--- src/rtl/mem_arb_pkg.sv ---
// Shared types and constants for the two-port main-memory arbiter.
package mem_arb_pkg;

   localparam int DEF_AW = 16;
   localparam int DEF_DW = 16;

   localparam logic PORT_CPU = 1'b0;
   localparam logic PORT_AUX = 1'b1;

   localparam logic [1:0] ST_IDLE  = 2'd0;
   localparam logic [1:0] ST_ISSUE = 2'd1;
   localparam logic [1:0] ST_WAIT  = 2'd2;

   typedef enum logic [1:0] {
      IDLE  = ST_IDLE,
      ISSUE = ST_ISSUE,
      WAIT  = ST_WAIT
   } state_e;

endpackage

--- src/rtl/mem_arbiter_if.sv ---
// One master's command/response port into the memory arbiter.
interface mem_arbiter_if #(
   parameter int AW = 16,
   parameter int DW = 16
);
   // Handshake: master raises req with we/addr/wdata and holds them until it
   // sees gnt (a one-cycle pulse meaning the command reached memory); a read
   // later returns a one-cycle rvalid, and rdata holds until that port's next read.
   logic          req;
   logic          we;
   logic [AW-1:0] addr;
   logic [DW-1:0] wdata;
   logic          gnt;
   logic          rvalid;
   logic [DW-1:0] rdata;

   modport master (output req, we, addr, wdata, input gnt, rvalid, rdata);
   modport slave  (input req, we, addr, wdata, output gnt, rvalid, rdata);
endinterface

--- src/rtl/mem_arb_pick.sv ---
// Fixed-priority pick (CPU first) with a starvation counter that forces
// the aux port through after MAX_HOLD consecutive CPU wins.
module mem_arb_pick
   import mem_arb_pkg::*;
#(
   parameter int MAX_HOLD = 4
) (
   input  logic clk,
   input  logic rst,
   input  logic en,
   input  logic take,
   input  logic req0,
   input  logic req1,
   output logic winner,
   output logic valid
);

   localparam logic [3:0] HOLD = 4'(MAX_HOLD);

   logic [3:0] starve_cnt;

   always_comb begin
      valid  = en & (req0 | req1);
      winner = (req1 && (!req0 || starve_cnt == HOLD)) ? PORT_AUX : PORT_CPU;
   end

   // Counter only moves on IDLE cycles; it tracks CPU wins made over a waiting aux.
   always_ff @(posedge clk or negedge rst) begin
      if (!rst) begin
         starve_cnt <= '0;
      end else if (take) begin
         if (!req1) begin
            starve_cnt <= '0;
         end else if (valid) begin
            if (winner == PORT_AUX) starve_cnt <= '0;
            else if (starve_cnt != HOLD) starve_cnt <= starve_cnt + 4'd1;
         end
      end
   end

endmodule

--- src/rtl/mem_arbiter.sv ---
// Serialises CPU (p0) and aux (p1) accesses onto the single main memory,
// one access outstanding at a time.
module mem_arbiter
   import mem_arb_pkg::*;
#(
   parameter int AW       = DEF_AW,
   parameter int DW       = DEF_DW,
   parameter int RD_LAT   = 1,
   parameter int MAX_HOLD = 4
) (
   input  logic          clk,
   input  logic          rst,
   input  logic          en,
   mem_arbiter_if.slave  p0,
   mem_arbiter_if.slave  p1,
   output logic          mem_en,
   output logic          mem_rw,
   output logic [AW-1:0] mem_addr,
   output logic [DW-1:0] mem_din,
   input  logic [DW-1:0] mem_dout,
   output logic          busy,
   output state_e        state_dbg
);

   localparam logic [1:0] LAST_WAIT = 2'(RD_LAT - 1);

   logic [1:0]    state;
   logic          win;
   logic [1:0]    wait_cnt;
   logic          rvalid0, rvalid1;
   logic [DW-1:0] rdata0, rdata1;
   logic          pick_winner, pick_valid;

   mem_arb_pick #(.MAX_HOLD(MAX_HOLD)) u_pick (
      .clk    (clk),
      .rst    (rst),
      .en     (en),
      .take   (state == ST_IDLE),
      .req0   (p0.req),
      .req1   (p1.req),
      .winner (pick_winner),
      .valid  (pick_valid)
   );

   // Combinational from state so an asynchronous reset drops mem_en at once.
   assign mem_en    = (state == ST_ISSUE);
   assign busy      = (state != ST_IDLE);
   assign state_dbg = state_e'(state);

   assign p0.gnt    = mem_en & (win == PORT_CPU);
   assign p1.gnt    = mem_en & (win == PORT_AUX);
   assign p0.rvalid = rvalid0;
   assign p1.rvalid = rvalid1;
   assign p0.rdata  = rdata0;
   assign p1.rdata  = rdata1;

   always_ff @(posedge clk or negedge rst) begin
      if (!rst) begin
         state    <= ST_IDLE;
         win      <= PORT_CPU;
         wait_cnt <= '0;
         mem_rw   <= 1'b0;
         mem_addr <= '0;
         mem_din  <= '0;
         rdata0   <= '0;
         rdata1   <= '0;
         rvalid0  <= 1'b0;
         rvalid1  <= 1'b0;
      end else begin
         rvalid0 <= 1'b0;
         rvalid1 <= 1'b0;
         case (state)
            ST_IDLE: begin
               if (pick_valid) begin
                  state <= ST_ISSUE;
                  win   <= pick_winner;
                  if (pick_winner == PORT_AUX) begin
                     mem_rw   <= p1.we;
                     mem_addr <= p1.addr;
                     mem_din  <= p1.wdata;
                  end else begin
                     mem_rw   <= p0.we;
                     mem_addr <= p0.addr;
                     mem_din  <= p0.wdata;
                  end
               end
            end
            ST_ISSUE: begin
               wait_cnt <= '0;
               state    <= mem_rw ? ST_IDLE : ST_WAIT;
            end
            ST_WAIT: begin
               if (wait_cnt == LAST_WAIT) begin
                  state <= ST_IDLE;
                  if (win == PORT_AUX) begin
                     rdata1  <= mem_dout;
                     rvalid1 <= 1'b1;
                  end else begin
                     rdata0  <= mem_dout;
                     rvalid0 <= 1'b1;
                  end
               end else begin
                  wait_cnt <= wait_cnt + 2'd1;
               end
            end
            default: state <= ST_IDLE;
         endcase
      end
   end

endmodule

--- src/flat_wrapper.sv ---
// flat-port wrapper written by rule: the top's interface ports become plain ports
module mem_arbiter_flat import mem_arb_pkg::*;
#(
   parameter int AW       = DEF_AW,
   parameter int DW       = DEF_DW,
   parameter int RD_LAT   = 1,
   parameter int MAX_HOLD = 4
)
  (clk, rst, en, mem_en, mem_rw, mem_addr, mem_din, mem_dout, busy, state_dbg, p0_req, p0_we, p0_addr, p0_wdata, p0_gnt, p0_rvalid, p0_rdata, p1_req, p1_we, p1_addr, p1_wdata, p1_gnt, p1_rvalid, p1_rdata);
  mem_arbiter_if #(.AW(AW), .DW(DW)) p0_i ();
  mem_arbiter_if #(.AW(AW), .DW(DW)) p1_i ();
  input  logic clk;
  input  logic rst;
  input  logic en;
  output logic mem_en;
  output logic mem_rw;
  output logic [AW-1:0] mem_addr;
  output logic [DW-1:0] mem_din;
  input  logic [DW-1:0] mem_dout;
  output logic busy;
  output state_e state_dbg;
  input wire logic [$bits(p0_i.req)-1:0] p0_req;
  input wire logic [$bits(p0_i.we)-1:0] p0_we;
  input wire logic [$bits(p0_i.addr)-1:0] p0_addr;
  input wire logic [$bits(p0_i.wdata)-1:0] p0_wdata;
  output wire logic [$bits(p0_i.gnt)-1:0] p0_gnt;
  output wire logic [$bits(p0_i.rvalid)-1:0] p0_rvalid;
  output wire logic [$bits(p0_i.rdata)-1:0] p0_rdata;
  input wire logic [$bits(p1_i.req)-1:0] p1_req;
  input wire logic [$bits(p1_i.we)-1:0] p1_we;
  input wire logic [$bits(p1_i.addr)-1:0] p1_addr;
  input wire logic [$bits(p1_i.wdata)-1:0] p1_wdata;
  output wire logic [$bits(p1_i.gnt)-1:0] p1_gnt;
  output wire logic [$bits(p1_i.rvalid)-1:0] p1_rvalid;
  output wire logic [$bits(p1_i.rdata)-1:0] p1_rdata;
  assign p0_i.req = p0_req;
  assign p0_i.we = p0_we;
  assign p0_i.addr = p0_addr;
  assign p0_i.wdata = p0_wdata;
  assign p0_gnt = p0_i.gnt;
  assign p0_rvalid = p0_i.rvalid;
  assign p0_rdata = p0_i.rdata;
  assign p1_i.req = p1_req;
  assign p1_i.we = p1_we;
  assign p1_i.addr = p1_addr;
  assign p1_i.wdata = p1_wdata;
  assign p1_gnt = p1_i.gnt;
  assign p1_rvalid = p1_i.rvalid;
  assign p1_rdata = p1_i.rdata;
  mem_arbiter #(.AW(AW), .DW(DW), .RD_LAT(RD_LAT), .MAX_HOLD(MAX_HOLD)) u_core (.clk(clk), .rst(rst), .en(en), .p0(p0_i), .p1(p1_i), .mem_en(mem_en), .mem_rw(mem_rw), .mem_addr(mem_addr), .mem_din(mem_din), .mem_dout(mem_dout), .busy(busy), .state_dbg(state_dbg));
endmodule
--- config.mk ---
export PLATFORM = asap7
export DESIGN_NAME = mem_arbiter_flat
export DESIGN_NICKNAME = d
export VERILOG_FILES = /design/src/rtl/mem_arb_pkg.sv /design/src/rtl/mem_arbiter_if.sv /design/src/rtl/mem_arb_pick.sv /design/src/rtl/mem_arbiter.sv /design/src/flat_wrapper.sv
export SDC_FILE = /design/constraint.sdc
export NUM_CORES = 1
export LEC_CHECK = 0
export ABC_AREA = 1
export ABC_CLOCK_PERIOD_IN_PS = 470
export BUFFER_PORTS_ARGS = -buffer_cell BUFx2_ASAP7_75t_R
export CAP_MARGIN = 20
export CORE_MARGIN = 1
export CORE_UTILIZATION = 38
export CORNER = WC
export DETAILED_ROUTE_END_ITERATION = 8
export GPL_ROUTABILITY_DRIVEN = 0
export PLACE_DENSITY = 0.72
export SLEW_MARGIN = 40
export SYNTH_ARGS = -nofsm -noshare
export SYNTH_HDL_FRONTEND = slang
export SYNTH_SLANG_ARGS = --single-unit
--- constraint.sdc ---
# times in ps, capacitances in fF
create_clock -name clk -period 470 [get_ports clk]
set_clock_uncertainty 10 [all_clocks]
set_input_delay 70.5 -clock clk [delete_from_list [all_inputs] [get_ports clk]]
set_output_delay 70.5 -clock clk [all_outputs]
set_load 2 [all_outputs]
==> flow_summary.toml, run 1 <==
[sta]
finalSetupTns_ps = 0
timing.final.ws_setup_ps = 34.26
layout_min_cycle_time_ps = 435.7
rsz0062_at_grt = "false"
worst_pin_slew_ps = 176.9
hold_viol = 0
relSlewSlack_pct = 44.72
maxSlewViolCount = 0
fmax_ghz = 2.295
setup_viol = 0
timing.final.crit_share_pct = 92.71

[worst_setup_path]
startpoint_type = "flop"
crit_path_top_delay_cell = "DFFASRHQNx1"
cp-end-kind = "output port"
rr_startpoint = "u_core.state_dbg[1]$_DFFE_PN0P_"
crit_fanout = 14
crit_required_ps = 390
critPathKind = "reg2out"
reg2reg_depth = 6
path_cells = "INVx3 -> AND3x1 -> BUFx2"
rrSetupSlack_ps = 41
crit_start = "u_core.win$_DFFE_PN0P_"
max_stage_delay_ps = 115
r2r-end = "u_core.mem_addr[3]$_DFFE_PN0P_"
cp.arrival_ps = 355

[clock_tree]
cts_setup_buffers = 0
cts_tree = "done"
cts.sink_count = 76
cts_root_buf = "BUFx4"
clockBufferDepth = 2
numCtsBuffers = 9
clkTransAtPathRegs_ps = 38
insertion_delay_ps = 93
htreeDepth = 3

[cells_and_area]
fin_nets = 817
fin_area_um2 = 88.68
drive_above_1_share_pct = 43.27
diodes = 0
syn_to_final_growth_pct = 37.82
n_fill_cell = 819

[die]
die_area_um2 = 225.4
die_w_um = 15.01
num_rows = 47
coreArea_um2 = 164.5
ios = 160
die_h_um = 15.01
start_util_pct = 39.12

[flow_run]
maxCapViolations = 0

[yosys]
yosys-top-cells-area = "DFFASRHQNx1 (45%), NAND3x1 (16%), AOI21x1 (12%)"
synth_cells = 416
syn_area_um2 = 64.34
avgSynthCellArea_um2 = 0.1547
synth-seq-cells = 76
async_flop_share_pct = 100.0
seq_area_frac_synth_pct = 44.78
synth.most_common_cell = "DFFASRHQNx1"
netlist_top_cells_count = "DFFASRHQNx1 (76), INVx1 (73), AOI21x1 (67), NAND3x1 (65), OAI21x1 (42)"
synthFlopType = "DFFASRHQNx1"
yosysWarnings = 1
synth_top_area_share_pct = 44.78
synth_largest_area_cell = "DFFASRHQNx1"
ys_types = 24

[detailed_routing]
num_vias = 4960
antenna_left = 0
drc = 0
dr.pass1.iters = 4
wire_per_inst_um = 1.748
viasPerCell = 5.983
drt_iter0_drc = 108
drt-total-wl_um = 1449

[hold_path]
hold_end = "u_core.p1.rdata[0]$_DFFE_PN0P_"
hold_path_class = "in2reg"
min_from = "mem_dout[0]"
hold_depth = 3

[power_and_ir_drop]
leakagePower_nw = 803.2
powerDensity_mw_per_mm2 = 7198
ir_worst_vdd_v = 0.001957
power.total_mw = 0.6383

[grt]
grt_start_max_net_pins = 34
grt.overflow.total = 0
grt_pass1_vias = 4809
grt_pass1_wl_um = 2333
grt_use_total_pct = 8.028

[place]
io_buffer_count = 159
placed_area_um2 = 81.05
place_ws_ps = 48.14
dp_hpwl_um = 1103

[status]
status = "finished clean"
kinds of logic (layout without fill, tap and decap cells):
family,Yosys count,in the layout,synth area share (%)
compound gates,115,115,20.67
xor+xnor,1,1,0.2493
buf+inv,103,347,10.06
flops,76,76,44.78
other cells,1,76,0.06798
simple gates,120,120,24.18
timing repair:
item                       4_1_cts  5_1_grt
hold endpoints to repair        64       23
setup endpoints to repair        0        1
hold buffers                    57       16
gates resized for setup          0        1
area by class of cell:
class | count | area, um^2 | share of cell area (%)
Clock buffer | 12 | 1.400 | 1.578
Clock inverter | 4 | 0.3645 | 0.4110
Inverter | 76 | 3.383 | 3.815
Multi-Input combinational cell | 236 | 29.01 | 32.72
Sequential cell | 76 | 28.81 | 32.49
Tap cell | 94 | 2.741 | 3.091
Tie cell | 76 | 3.324 | 3.749
Timing Repair Buffer | 255 | 19.64 | 22.15
layout by cell type, fill, tap and decap left out, types with 2 or more instances in the layout:
cell,synthesis,routed
AND2x2,34,34
AND2x4,2,2
AND3x1,3,3
AO21x1,2,2
AOI21x1,67,67
BUFx10,0,2
BUFx12f,2,2
BUFx2,9,241
BUFx3,6,4
BUFx4,0,10
BUFx6f,8,8
DFFASRHQNx1,76,76
INVx1,73,73
INVx2,3,2
INVx3,0,2
INVx4,0,2
NAND2x1,6,6
NAND2x2,2,2
NAND3x1,65,65
NOR2x1,5,5
OA21x2,4,4
OAI21x1,42,42
TIEHIx1,1,76
worst max path at each step:
stage / to / slack [ps] / cells past startpoint
global route: p1_gnt / 15 / 3
finish: p1_gnt / 34 / 3
CTS: p1_gnt / 10 / 3
detailed placement: u_core.p1.rdata[10]$_DFFE_PN0P_ / 48 / 5
floorplan: u_core.mem_din[0]$_DFFE_PN0P_ / 102 / 7
global placement: u_core.p0.rdata[9]$_DFFE_PN0P_ / 56 / 5
flip-flops by register name (all words and copies together), names as in the netlist:
register / count
u_core.mem_addr: 16
u_core.mem_din: 16
u_core.mem_rw: 1
u_core.p0.rdata: 16
u_core.p0.rvalid: 1
u_core.p1.rdata: 16
u_core.p1.rvalid: 1
u_core.state_dbg: 2
u_core.u_pick.starve_cnt: 4
u_core.wait_cnt: 2
u_core.win: 1
worst max-delay path: cells and delay by family, from the launching register on:
| family | cells | cell delay [ps] |
|---|---|---|
| DFF | 1 | 115 |
| buffers and inverters | 2 | 94 |
| and+or+nand+nor | 1 | 52 |
per-layer routing:
| layer | part of all wire (%) | wire length, um | GRT usage [%] | up-vias |
|---|---|---|---|---|
| M1 | - | - | - | 1885 |
| M2 | 36 | 527 | 17.63 | 2662 |
| M3 | 45 | 655 | 14.49 | 334 |
| M4 | 12 | 178 | 3.897 | 77 |
| M5 | 6.1 | 88 | 3.855 | 2 |
| M6 | 0 | 0 | 0 | 0 |
| M7 | 0 | 0 | 0 | - |
power breakdown:
group / leakage [nW] / switching, mW / internal [mW]
Sequential: 187 / 0.0412 / 0.219
Combinational: 586 / 0.147 / 0.129
Clock: 30.3 / 0.0548 / 0.0462
Total: 803 / 0.243 / 0.394
metrics by stage:
step                      instances  hold WS (ps)  utilization [%]
after floorplan                 491         32.25                -
after global placement          738         72.12            49.27
after detailed placement        738         72.69            49.28
after CTS                       811        0.1992            52.88
after global routing            829        0.2307            53.92
final                           829         5.964            53.92
(Power assumes the default switching activity.)
==> run 2, diff against run 1 <==
- ABC_CLOCK_PERIOD_IN_PS: 470 -> 560
- SKIP_CTS_REPAIR_TIMING: default -> 1
- clock period: 470 -> 560 ps (I/O delays scaled with it)
==> run 2 against run 1 <==
  * Clock power fell by 21%
  * Combinational power is 21% lower
  * Wire length down 6.1%
  * Utilization shrank 3.2 points
  * Final cell count is 8.8% lower
  * Critical path depth is 1 higher
  * Flip-flop and latch count did not move
  * Final area fell by 5.9%
  * Total power shrank 19%
  * Non-clock buffer count shrank 73
  * Critical endpoint is now p0_gnt
  * Largest power group unchanged
==> flow_summary.toml, run 2 (synthesis results as in run 1) <==
[status]
status = "finished clean"

[worst_setup_path]
cp-end-kind = "output port"
crit_fanout = 6
cp.arrival_ps = 365
reg2reg_depth = 8
startpoint_type = "flop"
crit_required_ps = 466
critPathKind = "reg2out"

[cells_and_area]
fin_nets = 744
fin_cells = 756
diodes = 0
final_cell_mix = "BUFx2 (168), DFFASRHQNx1 (76), TIEHIx1 (76)"
drive_above_1_share_pct = 37.01
n_fill_cell = 801
syn_to_final_growth_pct = 29.71
mostFrequentLayoutCell = "BUFx2"

[hold_path]
hold_depth = 3
hold_path_class = "in2reg"

[clock_tree]
numCtsBuffers = 9
clkTransAtPathRegs_ps = 36
cts_root_buf = "BUFx4"
insertion_delay_ps = 93
cts_tree = "done"
clockBufferDepth = 2
htreeDepth = 3
cts.sink_count = 76

[grt]
grt_start_max_net_pins = 36
grt_pass1_vias = 4511
grt.overflow.total = 0
grt_use_total_pct = 7.587
grt_pass1_wl_um = 2221

[die]
start_util_pct = 39.12
die_w_um = 15.01
coreArea_um2 = 164.5
ios = 160
num_rows = 47
die_h_um = 15.01
die_area_um2 = 225.4

[power_and_ir_drop]
leakagePower_nw = 731.2
power.total_mw = 0.5167
powerDensity_mw_per_mm2 = 6192
ir_worst_vdd_v = 0.001822

[detailed_routing]
drt_iter0_drc = 83
drt-total-wl_um = 1360
viasPerCell = 6.083
antenna_left = 0
drc = 0
wire_per_inst_um = 1.799
dr.pass1.iters = 4
num_vias = 4599

[place]
placed_cells_incl_taps = 731
io_buffer_count = 159
dp_hpwl_um = 1072

[sta]
finalSetupTns_ps = 0
layout_min_cycle_time_ps = 458.9
timing.final.crit_share_pct = 81.95
relSlewSlack_pct = 45.97
setup_viol = 0
hold_viol = 0
fmax_ghz = 2.179
rsz0062_at_grt = "false"
maxSlewViolCount = 0
worst_pin_slew_ps = 172.9
hold_slack_ps = 7.569

[flow_run]
maxCapViolations = 0
==> run 2: cell types whose count changed in the layout (fill, tap and decap cells not counted), sizes merged <==
cell  change
INV       -1
BUF      -72
==> run 2: where the power goes <==
| part | switching [mW] | total, mW | leakage [nW] | internal [mW] |
|---|---|---|---|---|
| Clock | 0.0433 | 0.0800 | 27.2 | 0.0366 |
| Sequential | 0.0335 | 0.218 | 187 | 0.184 |
| Combinational | 0.120 | 0.219 | 517 | 0.0986 |
==> run 2: final timing paths <==
check | start | to | slack [ps]
setup / recovery | u_core.win$_DFFE_PN0P_ | p0_gnt | 101
hold / removal | p0_addr[0] | u_core.mem_addr[0]$_DFFE_PN0P_ | 8
setup reg to reg | u_core.u_pick.starve_cnt[2]$_DFFE_PN0P_ | u_core.mem_addr[6]$_DFFE_PN0P_ | 103
hold reg to reg | u_core.p0.rdata[10]$_DFFE_PN0P_ | u_core.p0.rdata[10]$_DFFE_PN0P_ | 72
max in group asynchronous | rst | u_core.mem_din[9]$_DFFE_PN0P_ | 379
min in group asynchronous | rst | u_core.p0.rdata[6]$_DFFE_PN0P_ | 19
==> run 2: cell type report <==
cell class / count / area [um^2] / area share (%)
Inverter: 76 / 3.368 / 4.036
Tie cell: 76 / 3.324 / 3.983
Timing Repair Buffer: 182 / 14.54 / 17.42
Tap cell: 94 / 2.741 / 3.284
Sequential cell: 76 / 28.81 / 34.52
Clock buffer: 13 / 1.414 / 1.695
Multi-Input combinational cell: 236 / 29.01 / 34.77
Clock inverter: 3 / 0.2479 / 0.2970
==> run 2: per-stage QoR <==
| stage | utilization [%] | area (um^2) | worst slack (ps) |
|---|---|---|---|
| 2_1_floorplan | - | 67.62 | 191.6 |
| 3_3_place_gp | 48.72 | 80.13 | 120.8 |
| 3_5_place_dp | 49.02 | 80.61 | 121.0 |
| 4_1_cts | 50.03 | 82.27 | 72.76 |
| 5_1_grt | 50.74 | 83.46 | 84.72 |
| 6_report | 50.74 | 83.46 | 101.1 |
==> run 2: layer usage <==
metal / vias up / GRT usage, % / wire length (um)
M5: 0 / 2.950 / 73
M6: 0 / 0 / 0
M1: 1739 / - / -
M3: 308 / 13.46 / 593
M4: 80 / 4.280 / 177
M2: 2472 / 17.02 / 515
M7: - / 0 / 0
==> run 2: worst max-delay path, cell delays in order, from the launching register on <==
cell         delay [ps]
DFFASRHQNx1          96
BUFx2                60
BUFx6f               44
AND3x1               37
BUFx2                32
==> run 3, diff against run 2 <==
- ABC_CLOCK_PERIOD_IN_PS: 560 -> 386
- PLACE_DENSITY: 0.72 -> 0.75
- clock period: 560 -> 386 ps (I/O delays scaled with it)
==> run 3 against run 2 <==
  * Largest cell class unchanged
  * Final cell count is 13% higher
  * Largest power group unchanged
  * Hold slack worse by 1.7 ps
  * The flow now finishes with violations (setup timing)
  * Critical endpoint is now mem_en
  * Clock power is 44% higher
  * Count of clock-buffer cells in the layout is 4 lower
  * Final area is 9.0% higher
==> flow_summary.toml, run 3 (synthesis results as in run 1) <==
[status]
status = "finished, violations left"
violations = "setup timing"

[cells_and_area]
syn_to_final_growth_pct = 41.42
fin_cells = 858
drive_above_1_share_pct = 45.68
n_fill_cell = 743
mostFrequentLayoutCell = "BUFx2"
multiInputGateArea_um2 = 29.07
final_cell_mix = "BUFx2 (260), DFFASRHQNx1 (76), TIEHIx1 (76)"
seq_area_um2 = 28.81
diodes = 0
fin_nets = 846

[die]
die_w_um = 15.01
die_area_um2 = 225.4
coreArea_um2 = 164.5
num_rows = 47
start_util_pct = 39.12
ios = 160
die_h_um = 15.01

[detailed_routing]
drt-total-wl_um = 1499
wire_per_inst_um = 1.747
antenna_left = 0
num_vias = 5053
wl_m4_um = 158
m2_length_um = 527
wl_m3_um = 735
top_layer = "M5"
drt_iter0_drc = 76
drc = 0
dr.pass1.iters = 4
viasPerCell = 5.889

[grt]
grt_use_total_pct = 7.629
grt_pass1_vias = 4599
grt_pass1_wl_um = 2233
grt_start_max_net_pins = 40
grt.overflow.total = 0

[sta]
relSlewSlack_pct = 46.58
maxSlewViolCount = 0
fmax_ghz = 2.574
layout_min_cycle_time_ps = 388.4
rsz0062_at_grt = "true"
timing.final.crit_share_pct = 100.6
worst_pin_slew_ps = 170.9
hold_viol = 0
timing.final.ws_setup_ps = -2.428
setup_viol = 4

[clock_tree]
insertion_delay_ps = 95
cts.sink_count = 76
cts_tree = "done"
clkTransAtPathRegs_ps = 40
numCtsBuffers = 9
clockBufferDepth = 2
htreeDepth = 3
cts_root_buf = "BUFx4"

[worst_setup_path]
reg2reg_depth = 6
crit_fanout = 4
r2r-end = "u_core.p0.rdata[0]$_DFFE_PN0P_"
startpoint_type = "flop"
critPathKind = "reg2out"
crit_required_ps = 318
crit_start = "u_core.state_dbg[1]$_DFFE_PN0P_"
rr_startpoint = "u_core.state_dbg[0]$_DFFE_PN0P_"
cp-end-kind = "output port"
cp.arrival_ps = 321
rrSetupSlack_ps = -0.8
crit_end = "mem_en"

[place]
placed_cells_incl_taps = 747
dp_hpwl_um = 1140
io_buffer_count = 159

[flow_run]
maxCapViolations = 0

[power_and_ir_drop]
leakagePower_nw = 835.9
power.total_mw = 0.7675
powerDensity_mw_per_mm2 = 8434
ir_worst_vdd_v = 0.002567

[hold_path]
hold_path_class = "in2reg"
run 3: worst min-delay path by stage:
stage	cells after the start	slack, ps	start	to
after global routing	3	0.6	p1_req	u_core.mem_din[15]$_DFFE_PN0P_
final	3	6	p1_req	u_core.mem_din[15]$_DFFE_PN0P_
after floorplan	0	20	rst	u_core.mem_addr[0]$_DFFE_PN0P_
after CTS	1	-54	rst	u_core.p1.rdata[12]$_DFFE_PN0P_
after global placement	1	59	rst	u_core.p1.rdata[12]$_DFFE_PN0P_
after detailed placement	1	60	rst	u_core.p1.rdata[12]$_DFFE_PN0P_
run 3: layout make-up:
cell class | count | area share, %
Multi-Input combinational cell | 236 | 31.95
Timing Repair Buffer | 284 | 23.71
Clock inverter | 7 | 1.234
Tap cell | 94 | 3.012
Sequential cell | 76 | 31.66
Tie cell | 76 | 3.653
Inverter | 76 | 3.765
Clock buffer | 9 | 1.009
run 3: per-layer routing:
layer	track usage [%]	vias up
M4	3.027	76
M3	14.39	346
M5	2.968	0
M2	17.25	2688
M1	-	1943
M6	0	0
M7	0	-
run 3: power breakdown:
| part | internal [mW] | switching, mW |
|---|---|---|
| clock network | 0.0422 | 0.0729 |
| logic | 0.156 | 0.181 |
| registers | 0.266 | 0.0486 |
run 3: stage by stage:
stage | instance area (um^2) | utilization (%) | setup TNS, ps | hold WS (ps) | worst slack [ps]
floorplan | 67.62 | - | 0 | 19.65 | 17.55
global placement | 81.72 | 49.69 | 0 | 59.23 | 20.77
CTS | 83.78 | 50.94 | -110.5 | -54.35 | -49.73
detailed placement | 81.74 | 49.70 | 0 | 59.74 | 16.20
global route | 90.99 | 55.33 | -153.3 | 0.6011 | -17.80
finish | 90.99 | 55.33 | -4.625 | 5.867 | -2.428
run 3: worst max-delay path, stage by stage (launching register included):
cell and delay [ps]:
DFFASRHQNx1 119, INVx2 27, BUFx6f 30, NOR2x1 17
BUFx3 33
